===== src/rtl/mips_pipe_defs.sv =====
// Shared definitions for the MIPS-style ID/EX stage: stall FSM states,
// default field widths and the bubble control word.
package mips_pipe_defs;

    localparam int DEF_REG_ADDR_W = 5;
    localparam int DEF_ALUOP_W    = 4;

    typedef enum logic {
        ST_RUN  = 1'b0,
        ST_HOLD = 1'b1
    } stall_state_e;

    typedef struct packed {
        logic valid;
        logic regwrite;
        logic memread;
        logic memwrite;
        logic memtoreg;
        logic alusrc;
    } ex_ctrl_t;

    // A bubble must never write state, so every control bit is clear.
    localparam ex_ctrl_t BUBBLE_CTRL = '0;

    function automatic logic [1:0] max_bubbles(input logic [1:0] a, input logic [1:0] b);
        return (a > b) ? a : b;
    endfunction

endpackage


===== src/rtl/hazard_classifier.sv =====
// Combinational hazard detector: number of bubbles (0..2) the instruction in ID
// needs before it may enter EX, given ID/EX and EX/MEM contents.
module hazard_classifier
    import mips_pipe_defs::*;
#(
    parameter int REG_ADDR_W = DEF_REG_ADDR_W
) (
    input  logic                  if_id_valid,
    input  logic [REG_ADDR_W-1:0] if_id_rs,
    input  logic [REG_ADDR_W-1:0] if_id_rt,
    input  logic                  uses_rt,
    input  logic                  branch,
    input  logic                  id_ex_valid,
    input  logic                  id_ex_regwrite,
    input  logic                  id_ex_memread,
    input  logic [REG_ADDR_W-1:0] id_ex_wreg,
    input  logic                  ex_mem_memread,
    input  logic [REG_ADDR_W-1:0] ex_mem_rd,
    output logic [1:0]            bubble_count
);

    logic ex_match;
    logic mem_match;
    logic [1:0] load_n;
    logic [1:0] br_alu_n;
    logic [1:0] br_mem_n;

    // Register $0 is hard-wired, so it never creates a dependency.
    assign ex_match  = if_id_valid && (id_ex_wreg != '0) &&
                       ((if_id_rs == id_ex_wreg) || (uses_rt && (if_id_rt == id_ex_wreg)));
    assign mem_match = if_id_valid && (ex_mem_rd != '0) &&
                       ((if_id_rs == ex_mem_rd) || (uses_rt && (if_id_rt == ex_mem_rd)));

    always_comb begin
        load_n   = 2'd0;
        br_alu_n = 2'd0;
        br_mem_n = 2'd0;
        if (id_ex_valid && id_ex_memread && ex_match)
            load_n = branch ? 2'd2 : 2'd1;
        if (branch && id_ex_valid && id_ex_regwrite && !id_ex_memread && ex_match)
            br_alu_n = 2'd1;
        if (branch && ex_mem_memread && mem_match)
            br_mem_n = 2'd1;
        bubble_count = max_bubbles(load_n, max_bubbles(br_alu_n, br_mem_n));
    end

endmodule


===== src/rtl/id_ex_stage_reg.sv =====
// ID/EX pipeline register with load-use / branch-in-ID stall control.
// Optional HAZARD_STATS_EN adds saturating STALL_CYCLES and FLUSH_COUNT outputs.
module id_ex_stage_reg
    import mips_pipe_defs::*;
#(
    parameter int DATA_W     = 32,
    parameter int REG_ADDR_W = DEF_REG_ADDR_W,
    parameter int ALUOP_W    = DEF_ALUOP_W
) (
    input  logic                  clk,
    input  logic                  rst_n,
    input  logic                  GLOBAL_STALL,
    input  logic                  FLUSH,
    input  logic                  IF_ID_VALID,
    input  logic [REG_ADDR_W-1:0] IF_ID_RS,
    input  logic [REG_ADDR_W-1:0] IF_ID_RT,
    input  logic [REG_ADDR_W-1:0] IF_ID_RD,
    input  logic                  ID_USES_RT,
    input  logic                  ID_BRANCH,
    input  logic                  ID_REGWRITE,
    input  logic                  ID_MEMREAD,
    input  logic                  ID_MEMWRITE,
    input  logic                  ID_MEMTOREG,
    input  logic                  ID_ALUSRC,
    input  logic                  ID_REGDST,
    input  logic [ALUOP_W-1:0]    ID_ALUOP,
    input  logic [DATA_W-1:0]     ID_RD1,
    input  logic [DATA_W-1:0]     ID_RD2,
    input  logic [DATA_W-1:0]     ID_IMM,
    input  logic                  EX_MEM_MEMREAD,
    input  logic [REG_ADDR_W-1:0] EX_MEM_RD,
    output logic                  ID_EX_VALID,
    output logic                  ID_EX_REGWRITE,
    output logic                  ID_EX_MEMREAD,
    output logic                  ID_EX_MEMWRITE,
    output logic                  ID_EX_MEMTOREG,
    output logic                  ID_EX_ALUSRC,
    output logic [ALUOP_W-1:0]    ID_EX_ALUOP,
    output logic [REG_ADDR_W-1:0] ID_EX_RS,
    output logic [REG_ADDR_W-1:0] ID_EX_RT,
    output logic [REG_ADDR_W-1:0] ID_EX_WREG,
    output logic [DATA_W-1:0]     ID_EX_RD1,
    output logic [DATA_W-1:0]     ID_EX_RD2,
    output logic [DATA_W-1:0]     ID_EX_IMM,
    output logic                  PC_WRITE,
    output logic                  IF_ID_WRITE,
    output logic                  HAZ_STALL
`ifdef HAZARD_STATS_EN
    ,
    output logic [31:0]           STALL_CYCLES,
    output logic [31:0]           FLUSH_COUNT
`endif
);

    stall_state_e state;
    logic [1:0]   hold_cnt;
    logic [1:0]   haz_count;
    logic         bubble_now;

    hazard_classifier #(
        .REG_ADDR_W(REG_ADDR_W)
    ) u_classifier (
        .if_id_valid    (IF_ID_VALID),
        .if_id_rs       (IF_ID_RS),
        .if_id_rt       (IF_ID_RT),
        .uses_rt        (ID_USES_RT),
        .branch         (ID_BRANCH),
        .id_ex_valid    (ID_EX_VALID),
        .id_ex_regwrite (ID_EX_REGWRITE),
        .id_ex_memread  (ID_EX_MEMREAD),
        .id_ex_wreg     (ID_EX_WREG),
        .ex_mem_memread (EX_MEM_MEMREAD),
        .ex_mem_rd      (EX_MEM_RD),
        .bubble_count   (haz_count)
    );

    // HOLD always bubbles; RUN bubbles only when a hazard is seen this cycle.
    assign bubble_now  = (state == ST_HOLD) || (haz_count != 2'd0);
    assign HAZ_STALL   = !GLOBAL_STALL && !FLUSH && bubble_now;
    assign PC_WRITE    = !GLOBAL_STALL && (FLUSH || !bubble_now);
    assign IF_ID_WRITE = PC_WRITE;

    always_ff @(posedge clk) begin
        if (!rst_n) begin
            {ID_EX_VALID, ID_EX_REGWRITE, ID_EX_MEMREAD,
             ID_EX_MEMWRITE, ID_EX_MEMTOREG, ID_EX_ALUSRC} <= BUBBLE_CTRL;
            ID_EX_ALUOP <= '0;
            ID_EX_RS    <= '0;
            ID_EX_RT    <= '0;
            ID_EX_WREG  <= '0;
            ID_EX_RD1   <= '0;
            ID_EX_RD2   <= '0;
            ID_EX_IMM   <= '0;
            state       <= ST_RUN;
            hold_cnt    <= 2'd0;
        end else if (!GLOBAL_STALL) begin
            if (FLUSH || bubble_now) begin
                {ID_EX_VALID, ID_EX_REGWRITE, ID_EX_MEMREAD,
                 ID_EX_MEMWRITE, ID_EX_MEMTOREG, ID_EX_ALUSRC} <= BUBBLE_CTRL;
                ID_EX_ALUOP <= '0;
                ID_EX_RS    <= '0;
                ID_EX_RT    <= '0;
                ID_EX_WREG  <= '0;
                ID_EX_RD1   <= '0;
                ID_EX_RD2   <= '0;
                ID_EX_IMM   <= '0;
                if (FLUSH) begin
                    state    <= ST_RUN;
                    hold_cnt <= 2'd0;
                end else if (state == ST_RUN) begin
                    if (haz_count == 2'd2) begin
                        state    <= ST_HOLD;
                        hold_cnt <= 2'd1;
                    end
                end else begin
                    hold_cnt <= hold_cnt - 2'd1;
                    if (hold_cnt <= 2'd1)
                        state <= ST_RUN;
                end
            end else begin
                ID_EX_VALID    <= IF_ID_VALID;
                ID_EX_REGWRITE <= ID_REGWRITE;
                ID_EX_MEMREAD  <= ID_MEMREAD;
                ID_EX_MEMWRITE <= ID_MEMWRITE;
                ID_EX_MEMTOREG <= ID_MEMTOREG;
                ID_EX_ALUSRC   <= ID_ALUSRC;
                ID_EX_ALUOP    <= ID_ALUOP;
                ID_EX_RS       <= IF_ID_RS;
                ID_EX_RT       <= IF_ID_RT;
                ID_EX_WREG     <= ID_REGDST ? IF_ID_RD : IF_ID_RT;
                ID_EX_RD1      <= ID_RD1;
                ID_EX_RD2      <= ID_RD2;
                ID_EX_IMM      <= ID_IMM;
            end
        end
    end

`ifdef HAZARD_STATS_EN
    always_ff @(posedge clk) begin
        if (!rst_n) begin
            STALL_CYCLES <= '0;
            FLUSH_COUNT  <= '0;
        end else begin
            if (HAZ_STALL && (STALL_CYCLES != '1))
                STALL_CYCLES <= STALL_CYCLES + 32'd1;
            if (FLUSH && !GLOBAL_STALL && (FLUSH_COUNT != '1))
                FLUSH_COUNT <= FLUSH_COUNT + 32'd1;
        end
    end
`endif

endmodule


===== config.mk =====
export PLATFORM = ihp-sg13g2
export DESIGN_NAME = id_ex_stage_reg
export DESIGN_NICKNAME = d
export VERILOG_FILES = /design/src/rtl/mips_pipe_defs.sv /design/src/rtl/hazard_classifier.sv /design/src/rtl/id_ex_stage_reg.sv
export SDC_FILE = /design/constraint.sdc
export NUM_CORES = 1
export LEC_CHECK = 0
export ABC_AREA = 1
export BUFFER_PORTS_ARGS = -buffer_cell sg13g2_buf_4
export CAP_MARGIN = 30
export CORE_ASPECT_RATIO = 1.4
export CORE_UTILIZATION = 25
export DETAILED_ROUTE_END_ITERATION = 8
export GPL_TIMING_DRIVEN = 0
export PLACE_DENSITY_LB_ADDON = 0.12
export RECOVER_POWER = 50
export SLEW_MARGIN = 40
export SYNTH_ARGS = -nofsm -noshare
export SYNTH_HDL_FRONTEND = slang
export SYNTH_SLANG_ARGS = --single-unit

===== constraint.sdc =====
create_clock -name clk -period 1.66 [get_ports clk]
set_input_delay 0 -clock clk [delete_from_list [all_inputs] [get_ports clk]]
set_output_delay 0 -clock clk [all_outputs]
set_load 0.005 [all_outputs]

==> impl_metrics.ini, run 1 <==
[timing]
fin_crit_sh_pct = 92.3
slew_violations = 0
setup_viol = 0
clock-skew-final_ns = 0.00450
fmax_ghz = 0.653
final_hold_viol_count = 0
drv_fanout = 1
relSlewSlack_pct = 87.7
min_period_ns = 1.53
tightest_slew_ns = 0.309
rsz0062_at_grt = no

[critical_path]
cp-startpoint = ID_EX_WREG[3]$_SDFFE_PN0N_
cp-start-kind = register
critPathCaptureType = register
path_buf_inv = 5
crit_family = simple AND/OR/NAND/NOR gates
crit_required_ns = 1.90
cp_cell_sequence = xor2_1 -> nor2_1 -> nand2_2 -> nand2_2 -> nand3_1 -> nand2_1 -> nand2_2 -> nand3_1 -> inv_4 -> buf_16 -> buf_16 -> buf_16 -> buf_4 -> nand2_2 -> a21oi_2
cpMostUsedCell = nand2_2
crit_path_max_incr_delay_ns = 0.22
crit_fanout = 8
crit_type = reg -> reg
reg2reg_from = ID_EX_WREG[3]$_SDFFE_PN0N_
crit_arrival_ns = 1.77
critPathSlowestCell = dfrbpq_2

[pwr]
peakVddDrop_mv = 8.28
powerDensity_nw_per_um2 = 445
power_uw = 9460
p_leak_uw = 1.97

[placed_design]
port_buffers = 254
placed_cell_area_um2 = 17600
hpwl_mm = 29.1
dp.cells = 1196
place.gp.congestion = 0.530

[logic_synthesis]
synth_area_per_cell_um2 = 16.6
ys_seq_area_share_pct = 48.0
yosysTopAreaCellShare_pct = 48.0
syn_inst = 765
synth_area_um2 = 12700
ys_ff_latch = 124
synth.lib_cells_used.distinct = 27
ys.warnings.count = 1
synth_area_leaders = dfrbpq_1, a21oi_2, nand2_1
yosysTopAreaCell = dfrbpq_1

[global_route]
grt_pass1_wl_mm = 54.9
grt_max_degree = 17
grt_usage_pct = 7.32
grt_pass1_vias = 7184
grt_overflow = 0
grt_antenna_before_repair = 0

[routing]
wirelength_mm = 37.2
drc_errors = 0
ant_nets = 0
via_per_inst = 4.79
post_drt_wl_per_cell_um = 26.9
drt-initial-drc-count = 188
drt_first_pass_iters = 4
num_vias = 6613

[clock_network]
cts_tree = done
clock_sinks = 124
cts_buffers = 49
h-tree-depth = 5
clk_latency_ns = 0.37
clkTransAtPathRegs_ns = 0.03
cts_root_buffer = buf_8
cts_buffer_depth = 3

[layout]
antenna_cells = 0
fin_nets = 1514
fin_area_um2 = 21300
layout_commonest_cell = nand2_1
syn_to_final_growth_pct = 68.1
fin_util_pct = 42.4
instances_no_fill = 1382
drive_gt1_share_pct = 30.2
n_fill_cell = 3120
final_cell_mix = nand2_1, buf_4, dlygate4sd3_1

[floorplan]
die_y_um = 301
ios = 258
fp.coreArea_um2 = 50200
rows = 70
dieArea_um2 = 67800
taps = 0
die_x_um = 225
start_util_pct = 25.2

[run_status]
failed_checks = max-fanout violations
status = finished, violations left

[job]
cap_violations = 0

[worst_hold_path]
hold_path.class = in -> reg
hold_path.startpoint = GLOBAL_STALL
==> through the flow <==
stage / hold WS (ns) / TNS, ns / worst slack (ns)
2_1_floorplan: 0.125 / 0 / 0.386
3_3_place_gp: 0.194 / 0 / 0.142
3_5_place_dp: 0.199 / -61.91 / -0.885
4_1_cts: 0.0365 / 0 / 0.00740
5_1_grt: 0.0549 / 0 / 0.00566
6_report: 0.0529 / 0 / 0.128
==> tightest hold or removal path, stage by stage <==
cell	delay (ns)
buf_1	0.06
buf_1	0.12
buf_1	0.12
nand2_1	0.04
a21oi_1	0.05
==> what timing repair did <==
action / 4_1_cts / 5_1_grt
setup buffers: 1 / 4
gates resized for setup: 24 / 11
hold endpoints to repair: 124 / 0
setup endpoints to repair: 88 / 97
pin swaps: 0 / 1
hold buffers: 128 / 0
==> kinds of logic after synthesis <==
logic type | synth area share [%]
and+or+nand+nor | 28.8
AOI/OAI and AO/OA | 13.6
DFF | 48.0
buffers and inverters | 7.45
xor gates and xnor gates | 2.06
other | 0.0573
==> cells in the mapped netlist <==
cell type	n
nand2_2	96
dfrbpq_1	124
nor4_2	2
nand2b_2	1
nor2_2	2
inv_1	10
nand3_1	7
a21oi_1	34
buf_8	3
buf_16	10
nor2b_2	1
inv_4	2
tiehi	1
buf_2	1
nand2b_1	1
and3_1	2
nor2_1	18
a21oi_2	90
buf_1	42
buf_4	1
xor2_1	11
nor3_1	4
o21ai_1	12
xnor2_1	7
nor2b_1	115
nand2_1	166
inv_2	2
==> worst paths after layout <==
check	depth (start not counted)	end	slack (ns)
worst max-delay path	15	ID_EX_RD1[1]$_SDFFE_PN0N_	0.13
worst min-delay path	5	ID_EX_IMM[23]$_SDFFE_PN0N_	0.05
worst max register to register	15	ID_EX_RD1[1]$_SDFFE_PN0N_	0.13
worst min register to register	2	ID_EX_RD2[3]$_SDFFE_PN0N_	0.30
==> layout make-up <==
cell class                      instances  area, µm²  area share [%]
Timing Repair Buffer                  441       6190            29.1
Sequential cell                       124       6080            28.6
Multi-Input combinational cell        569       5640            26.5
Clock buffer                           49       1500            7.07
Tie cell                              124        900            4.23
Buffer                                 57        853            4.01
Inverter                               14       90.7           0.426
Clock inverter                          4       21.8           0.102
==> flip-flops by register name, indices dropped and copies added, names as in the netlist <==
signal	cells
ID_EX_MEMTOREG	1
ID_EX_VALID	1
ID_EX_MEMREAD	1
ID_EX_RS	5
ID_EX_RD1	32
ID_EX_WREG	5
ID_EX_REGWRITE	1
ID_EX_IMM	32
ID_EX_ALUSRC	1
hold_cnt	2
ID_EX_RD2	32
ID_EX_ALUOP	4
ID_EX_MEMWRITE	1
state	1
ID_EX_RT	5
==> where the power goes <==
part / switching [µW] / total (µW) / internal, µW
combinational: 484 / 1170 / 683
clock: 1200 / 4060 / 2860
sequential: 39.2 / 4230 / 4190
==> per-layer routing <==
| metal | routed length [µm] | vias to the layer above | GRT usage [%] |
|---|---|---|---|
| Metal1 | - | 3643 | - |
| Metal2 | 20000 | 2941 | 18.2 |
| Metal3 | 16900 | 29 | 11.8 |
| Metal4 | 269 | 0 | 0.0261 |
| Metal5 | 0 | - | 0 |
(Power assumes the default switching activity.)
==> inputs of run 2 (changes only) <==
--- a/config.mk
+++ b/config.mk
@@ -17,4 +17,5 @@
 export SLEW_MARGIN = 40
 export SYNTH_ARGS = -nofsm -noshare
 export SYNTH_HDL_FRONTEND = slang
+export SYNTH_HIERARCHICAL = 1
 export SYNTH_SLANG_ARGS = --single-unit
==> run 2 against run 1 <==
Effect of this change: the run still ends with max-fanout violations unresolved; combinational power up 10%; final cell count is 9.2% lower; first-iteration DRC count is 12% lower; critical path type unchanged; critical endpoint is now ID_EX_RD2[24]$_SDFFE_PN0N_.
==> impl_metrics.ini, run 2 <==
[placed_design]
placed_cell_area_um2 = 16200
place.gp.congestion = 0.568
hpwl_mm = 26.3
port_buffers = 255

[global_route]
grt_max_degree = 17
grt_pass1_vias = 6639
grt_antenna_before_repair = 0
grt_pass1_wl_mm = 49.8
grt_overflow = 0
grt_usage_pct = 7.40

[critical_path]
crit_path_max_incr_delay_ns = 0.21
reg2reg_from = ID_EX_WREG[0]$_SDFFE_PN0N_
r2r_cells = 18
crit_family = simple AND/OR/NAND/NOR gates
cp.depth = 18
cp_cell_sequence = xnor2_1 -> nand2_1 -> nor2b_2 -> nand2_2 -> nand2_2 -> nand2_2 -> nor2_2 -> a21oi_2 -> nor2_2 -> nand3_1 -> nand2_2 -> nand2_2 -> buf_16 -> buf_16 -> buf_8 -> buf_16 -> buf_1 -> nor3_2
reg2reg_to = ID_EX_RD2[24]$_SDFFE_PN0N_
crit_path_end = ID_EX_RD2[24]$_SDFFE_PN0N_
critPathCaptureType = register
critPathSlowestCell = dfrbpq_2
crit_fanout = 8
cp-startpoint = ID_EX_WREG[0]$_SDFFE_PN0N_
crit_type = reg -> reg
crit_arrival_ns = 1.90
crit_required_ns = 1.90
r2r_slack_ns = 0.007
cp-start-kind = register
cpMostUsedCell = nand2_2
path_buf_inv = 5

[routing]
num_vias = 5963
post_drt_wl_per_cell_um = 27.1
drc_errors = 0
drt-initial-drc-count = 166
wirelength_mm = 34.0
via_per_inst = 4.75
drt_first_pass_iters = 4
ant_nets = 0

[logic_synthesis]
synth_area_per_cell_um2 = 18.0
ys.warnings.count = 4
ys_ff_latch = 124
synth.lib_cells_used.distinct = 26
synth_area_leaders = dfrbpq_1, nor2_1, nor3_2
ys_seq_area_share_pct = 53.7
synth_commonest_cells = nor2_1, dfrbpq_1, nor3_2
ys.flop_type = dfrbpq_1
yosysTopAreaCell = dfrbpq_1
yosysMostFrequentCell = nor2_1
syn_inst = 628
synth_area_um2 = 11300
yosysTopAreaCellShare_pct = 53.7

[clock_network]
h-tree-depth = 5
cts_root_buffer = buf_8
clock_sinks = 124
cts_tree = done
clkTransAtPathRegs_ns = 0.02
clk_latency_ns = 0.37
cts_buffers = 49
cts_buffer_depth = 3

[timing]
slew_violations = 0
rsz0062_at_grt = yes
drv_fanout = 1
final_hold_viol_count = 0
relSlewSlack_pct = 88.8
min_period_ns = 1.65
setup_viol = 0
fmax_ghz = 0.605
tightest_slew_ns = 0.280
fin_crit_sh_pct = 99.6
clock-skew-final_ns = 0.00375
fin_setup_tns_ns = 0

[layout]
fin_nets = 1387
syn_to_final_growth_pct = 84.6
reg_top3 = ID_EX_IMM x32, ID_EX_RD1 x32, ID_EX_RD2 x32
layout_commonest_cell = nor2_1
drive_gt1_share_pct = 33.5
n_fill_cell = 2609
final_cell_mix = nor2_1, buf_4, dlygate4sd3_1
fin_area_um2 = 20900
antenna_cells = 0

[floorplan]
die_y_um = 287
start_util_pct = 25.3
ios = 258
taps = 0
die_x_um = 215
rows = 66
dieArea_um2 = 61600
fp.coreArea_um2 = 44700

[run_status]
failed_checks = max-fanout violations
status = finished, violations left

[pwr]
powerDensity_nw_per_um2 = 462
power_uw = 9660
p_leak_uw = 1.68
peakVddDrop_mv = 8.26

[worst_hold_path]
hold_path.class = in -> reg

[job]
cap_violations = 0
==> run 2: cell count changes after synthesis, sizes merged, moves of 2 or more <==
cell,previous run,this run
inv,14,10
nor3,4,125
nand2,262,23
a21oi,124,11
o21ai,12,3
nor4,2,0
nor2,20,255
buf,57,43
a21o,0,6
nand2b,2,0
nor2b,116,2
==> run 2: repair_timing <==
item / CTS / global route
hold endpoints to repair: 124 / 0
hold buffers: 129 / 0
gates resized for setup: 49 / 63
setup buffers: 23 / 11
setup endpoints to repair: 115 / 114
pin swaps: 7 / 6
==> run 2: how the worst min path moves through the flow <==
stage / startpoint / end / slack, ns / cells after the start
6_report: ID_REGDST / ID_EX_WREG[2]$_SDFFE_PN0N_ / 0.07 / 4
5_1_grt: ID_REGDST / ID_EX_WREG[2]$_SDFFE_PN0N_ / 0.07 / 4
3_3_place_gp: rst_n / state$_SDFFE_PN0P_ / 0.18 / 3
4_1_cts: ID_REGDST / ID_EX_WREG[2]$_SDFFE_PN0N_ / 0.03 / 4
2_1_floorplan: rst_n / state$_SDFFE_PN0P_ / 0.09 / 2
3_5_place_dp: rst_n / state$_SDFFE_PN0P_ / 0.18 / 3
==> run 2: area by class of cell <==
class                      instances  area [µm²]  share of cell area, %
tie                              124         900                   4.31
clock buffer                      49        1500                   7.20
inverter                          10        63.5                  0.304
sequential                       124        6080                   29.1
timing repair buffer             452        6920                   33.2
buffer                            42         777                   3.72
multi-input combinational        450        4610                   22.1
clock inverter                     4        21.8                  0.104
==> run 2: cells by family (layout without fill, tap and decap cells) <==
group	Yosys count	after routing	share of synthesized area (%)
AOI/OAI and AO/OA	20	20	1.85
xor gates and xnor gates	18	18	2.31
and+or+nand+nor	412	412	34.8
DFF	124	124	53.7
buffers and inverters	53	557	7.32
other	1	124	0.0642
==> run 2: through the flow <==
step,util [%],instances,setup WS (ns),hold slack [ns]
after detailed placement,36.2,1045,-0.921,0.177
after global routing,46.7,1255,-0.0985,0.0710
after CTS,45.5,1249,-0.00912,0.0286
final,46.7,1255,0.00699,0.0674
after global placement,35.6,1006,-0.0466,0.176
after floorplan,-,751,0.256,0.0859
==> run 2: tightest hold or removal path: stages <==
cell and delay (ns):
buf_1 0.11, inv_1 0.12, a21oi_1 0.12, nor3_2 0.04
==> run 2: per-layer routing <==
metal	vias to the layer above	track usage [%]	routed length, µm
Metal2	2665	18.3	18800
Metal4	0	0	154
Metal5	-	0	0
Metal1	3266	-	-
Metal3	32	11.8	15100
==> run 2: power breakdown <==
group / internal (µW) / switching [µW]
registers: 4270 / 63.6
logic: 794 / 499
clock network: 2860 / 1170
==> inputs of run 3 (changes only) <==
--- a/config.mk
+++ b/config.mk
@@ -6,7 +6,7 @@
 export NUM_CORES = 1
 export LEC_CHECK = 0
 export ABC_AREA = 1
-export BUFFER_PORTS_ARGS = -buffer_cell sg13g2_buf_4
+export BUFFER_PORTS_ARGS = -buffer_cell sg13g2_buf_2
 export CAP_MARGIN = 30
 export CORE_ASPECT_RATIO = 1.4
 export CORE_UTILIZATION = 25
==> run 3 against run 2 <==
Effect of this change: the flow finishes with violations (max-fanout violations, negative setup slack); sequential cell count unchanged; count of clock-buffer cells in the layout unchanged; wire length about the same; utilization decreased by 2.9 points; register-to-register slack got worse by 0.04 ns; final area decreased by 6.2%; critical endpoint is now ID_EX_RD2[11]$_SDFFE_PN0N_; largest power group unchanged.
==> impl_metrics.ini, run 3 (synthesis gave the netlist of run 2 again) <==
[worst_hold_path]
worstHoldEndpoint = ID_EX_WREG[4]$_SDFFE_PN0N_
hold_path.startpoint = ID_REGDST
hold_depth = 4
hold_path.class = in -> reg

[floorplan]
dieArea_um2 = 61600
die_y_um = 287
fp.coreArea_um2 = 44700
rows = 66
ios = 258
die_x_um = 215
start_util_pct = 25.3
taps = 0

[routing]
drt-initial-drc-count = 165
via_per_inst = 4.75
post_drt_wl_per_cell_um = 27.0
wl_metal3_mm = 15.1
ant_nets = 0
num_vias = 5992
drt_first_pass_iters = 4
wl_metal4_um = 124
drc_errors = 0
wl_metal2_mm = 18.8
wirelength_mm = 34.0

[global_route]
grt_pass1_wl_mm = 49.3
grt_max_degree = 17
grt_antenna_before_repair = 0
grt_pass1_vias = 6633
grt_usage_pct = 7.32
grt_overflow = 0

[layout]
reg_top3 = ID_EX_IMM x32, ID_EX_RD1 x32, ID_EX_RD2 x32
layout_commonest_cell = nor2_1
drive_gt1_share_pct = 33.4
final_cell_mix = nor2_1, buf_2, dlygate4sd3_1
fin_nets = 1393
syn_to_final_growth_pct = 73.2
antenna_cells = 0

[clock_network]
clock_sinks = 124
cts_root_buffer = buf_8
h-tree-depth = 5
clk_latency_ns = 0.37
cts_tree = done
cts_buffers = 49
cts_buffer_depth = 3
clkTransAtPathRegs_ns = 0.03

[critical_path]
crit_required_ns = 1.90
critPathSlowestCell = dfrbpq_2
cpMostUsedCell = nand2_2
cp-start-kind = register
reg2reg_from = ID_EX_WREG[4]$_SDFFE_PN0N_
crit_family = simple AND/OR/NAND/NOR gates
crit_arrival_ns = 1.94
crit_fanout = 8
path_buf_inv = 6
cp_cell_sequence = xnor2_1 -> nand2_1 -> nor2b_2 -> nand2_2 -> nand2_2 -> nand2_2 -> nor2_2 -> a21oi_2 -> nor2_2 -> nand3_1 -> nand2_2 -> nand2_2 -> buf_8 -> buf_16 -> buf_16 -> buf_2 -> buf_16 -> buf_16 -> nor3_2
crit_type = reg -> reg
critPathCaptureType = register
reg2reg_to = ID_EX_RD2[11]$_SDFFE_PN0N_
r2r_slack_ns = -0.04
crit_path_max_incr_delay_ns = 0.20
r2r_cells = 19
cp.depth = 19

[timing]
fmax_ghz = 0.589
tightest_slew_ns = 0.275
setup_viol = 17
slew_violations = 0
clock-skew-final_ns = 0.00480
final_hold_viol_count = 0
rsz0062_at_grt = yes
timing.final.ws_setup_ns = -0.0369
min_period_ns = 1.70
drv_fanout = 1
fin_crit_sh_pct = 102
relSlewSlack_pct = 89.0

[placed_design]
pre_cts_ws_ns = -0.969
place.gp.congestion = 0.568
hpwl_mm = 26.1
port_buffers = 255

[run_status]
failed_checks = max-fanout violations, negative setup slack
status = finished, violations left

[pwr]
powerDensity_nw_per_um2 = 487
peakVddDrop_mv = 5.23
power_uw = 9550
p_leak_uw = 1.73

[job]
cap_violations = 0
-- run 3: cell types whose count changed in the layout (fill, tap and decap cells not counted), moves of 3 or more --
cell,change
nor3_2,-3
nor3_1,+3
buf_2,+190
dlygate4sd2_1,-63
buf_4,-183
buf_1,+51
dlygate4sd3_1,+11
-- run 3: how the worst max path moves through the flow --
stage / slack, ns / startpoint / to
finish: -0.04 / ID_EX_WREG[4]$_SDFFE_PN0N_ / ID_EX_RD2[11]$_SDFFE_PN0N_
global route: -0.17 / ID_EX_WREG[4]$_SDFFE_PN0N_ / ID_EX_RD2[11]$_SDFFE_PN0N_
CTS: -0.05 / ID_EX_WREG[0]$_SDFFE_PN0N_ / ID_EX_RD1[29]$_SDFFE_PN0N_
detailed placement: -0.97 / ID_EX_WREG[0]$_SDFFE_PN0N_ / ID_EX_IMM[1]$_SDFFE_PN0N_
global placement: -0.06 / ID_EX_WREG[0]$_SDFFE_PN0N_ / ID_EX_ALUOP[2]$_SDFFE_PN0N_
floorplan: 0.26 / ID_EX_WREG[2]$_SDFFE_PN0N_ / ID_EX_WREG[0]$_SDFFE_PN0N_
-- run 3: worst reg2reg max path, delay by kind of cell, from the launching register on --
| family | cells | stage delay (ns) |
|---|---|---|
| AND/OR/NAND/NOR | 11 | 0.71 |
| flip-flops | 1 | 0.20 |
| AO/OA/AOI/OAI | 1 | 0.05 |
| buffers and inverters | 6 | 0.49 |
| XOR/XNOR | 1 | 0.10 |
-- run 3: where the power goes --
part           internal, µW  switching, µW  total (µW)
Sequential             4270           63.6        4330
Clock                  2860           1190        4050
Combinational           677            489        1170
Total                  7800           1740        9550
-- run 3: timing repair --
item | 4_1_cts | 5_1_grt
endpoints found under the hold margin | 124 | 3
setup buffers | 17 | 11
pin swaps | 7 | 12
hold buffers | 138 | 1
endpoints found under the setup margin | 115 | 114
resized for setup | 61 | 48
-- run 3: layout make-up --
cell class / instances / area [µm²]
Tie cell: 124 / 900
Inverter: 10 / 63.5
Timing Repair Buffer: 460 / 5760
Clock inverter: 4 / 21.8
Buffer: 40 / 684
Multi-Input combinational cell: 450 / 4570
Fill cell: 2748 / 25100
Clock buffer: 49 / 1500
Sequential cell: 124 / 6080
-- run 3: through the flow --
stage | area, µm² | cells | TNS (ns) | utilization, % | hold WS (ns)
5_1_grt | 19600 | 1261 | -14.02 | 43.9 | 0.0624
3_5_place_dp | 14800 | 1045 | -72.28 | 33.1 | 0.183
2_1_floorplan | 12200 | 751 | 0 | - | 0.0859
4_1_cts | 19200 | 1252 | -1.53 | 42.9 | -0.205
6_report | 19600 | 1261 | -0.307 | 43.9 | 0.0576
3_3_place_gp | 14500 | 1006 | -2.27 | 32.5 | 0.189
-- run 3: per-layer routing --
| metal | global-route usage, % | part of all wire, % | up-vias |
|---|---|---|---|
| Metal1 | - | - | 3279 |
| Metal2 | 18.2 | 55 | 2681 |
| Metal3 | 11.6 | 44 | 30 |
| Metal4 | 0 | 0.36 | 2 |
| Metal5 | 0 | 0.024 | - |
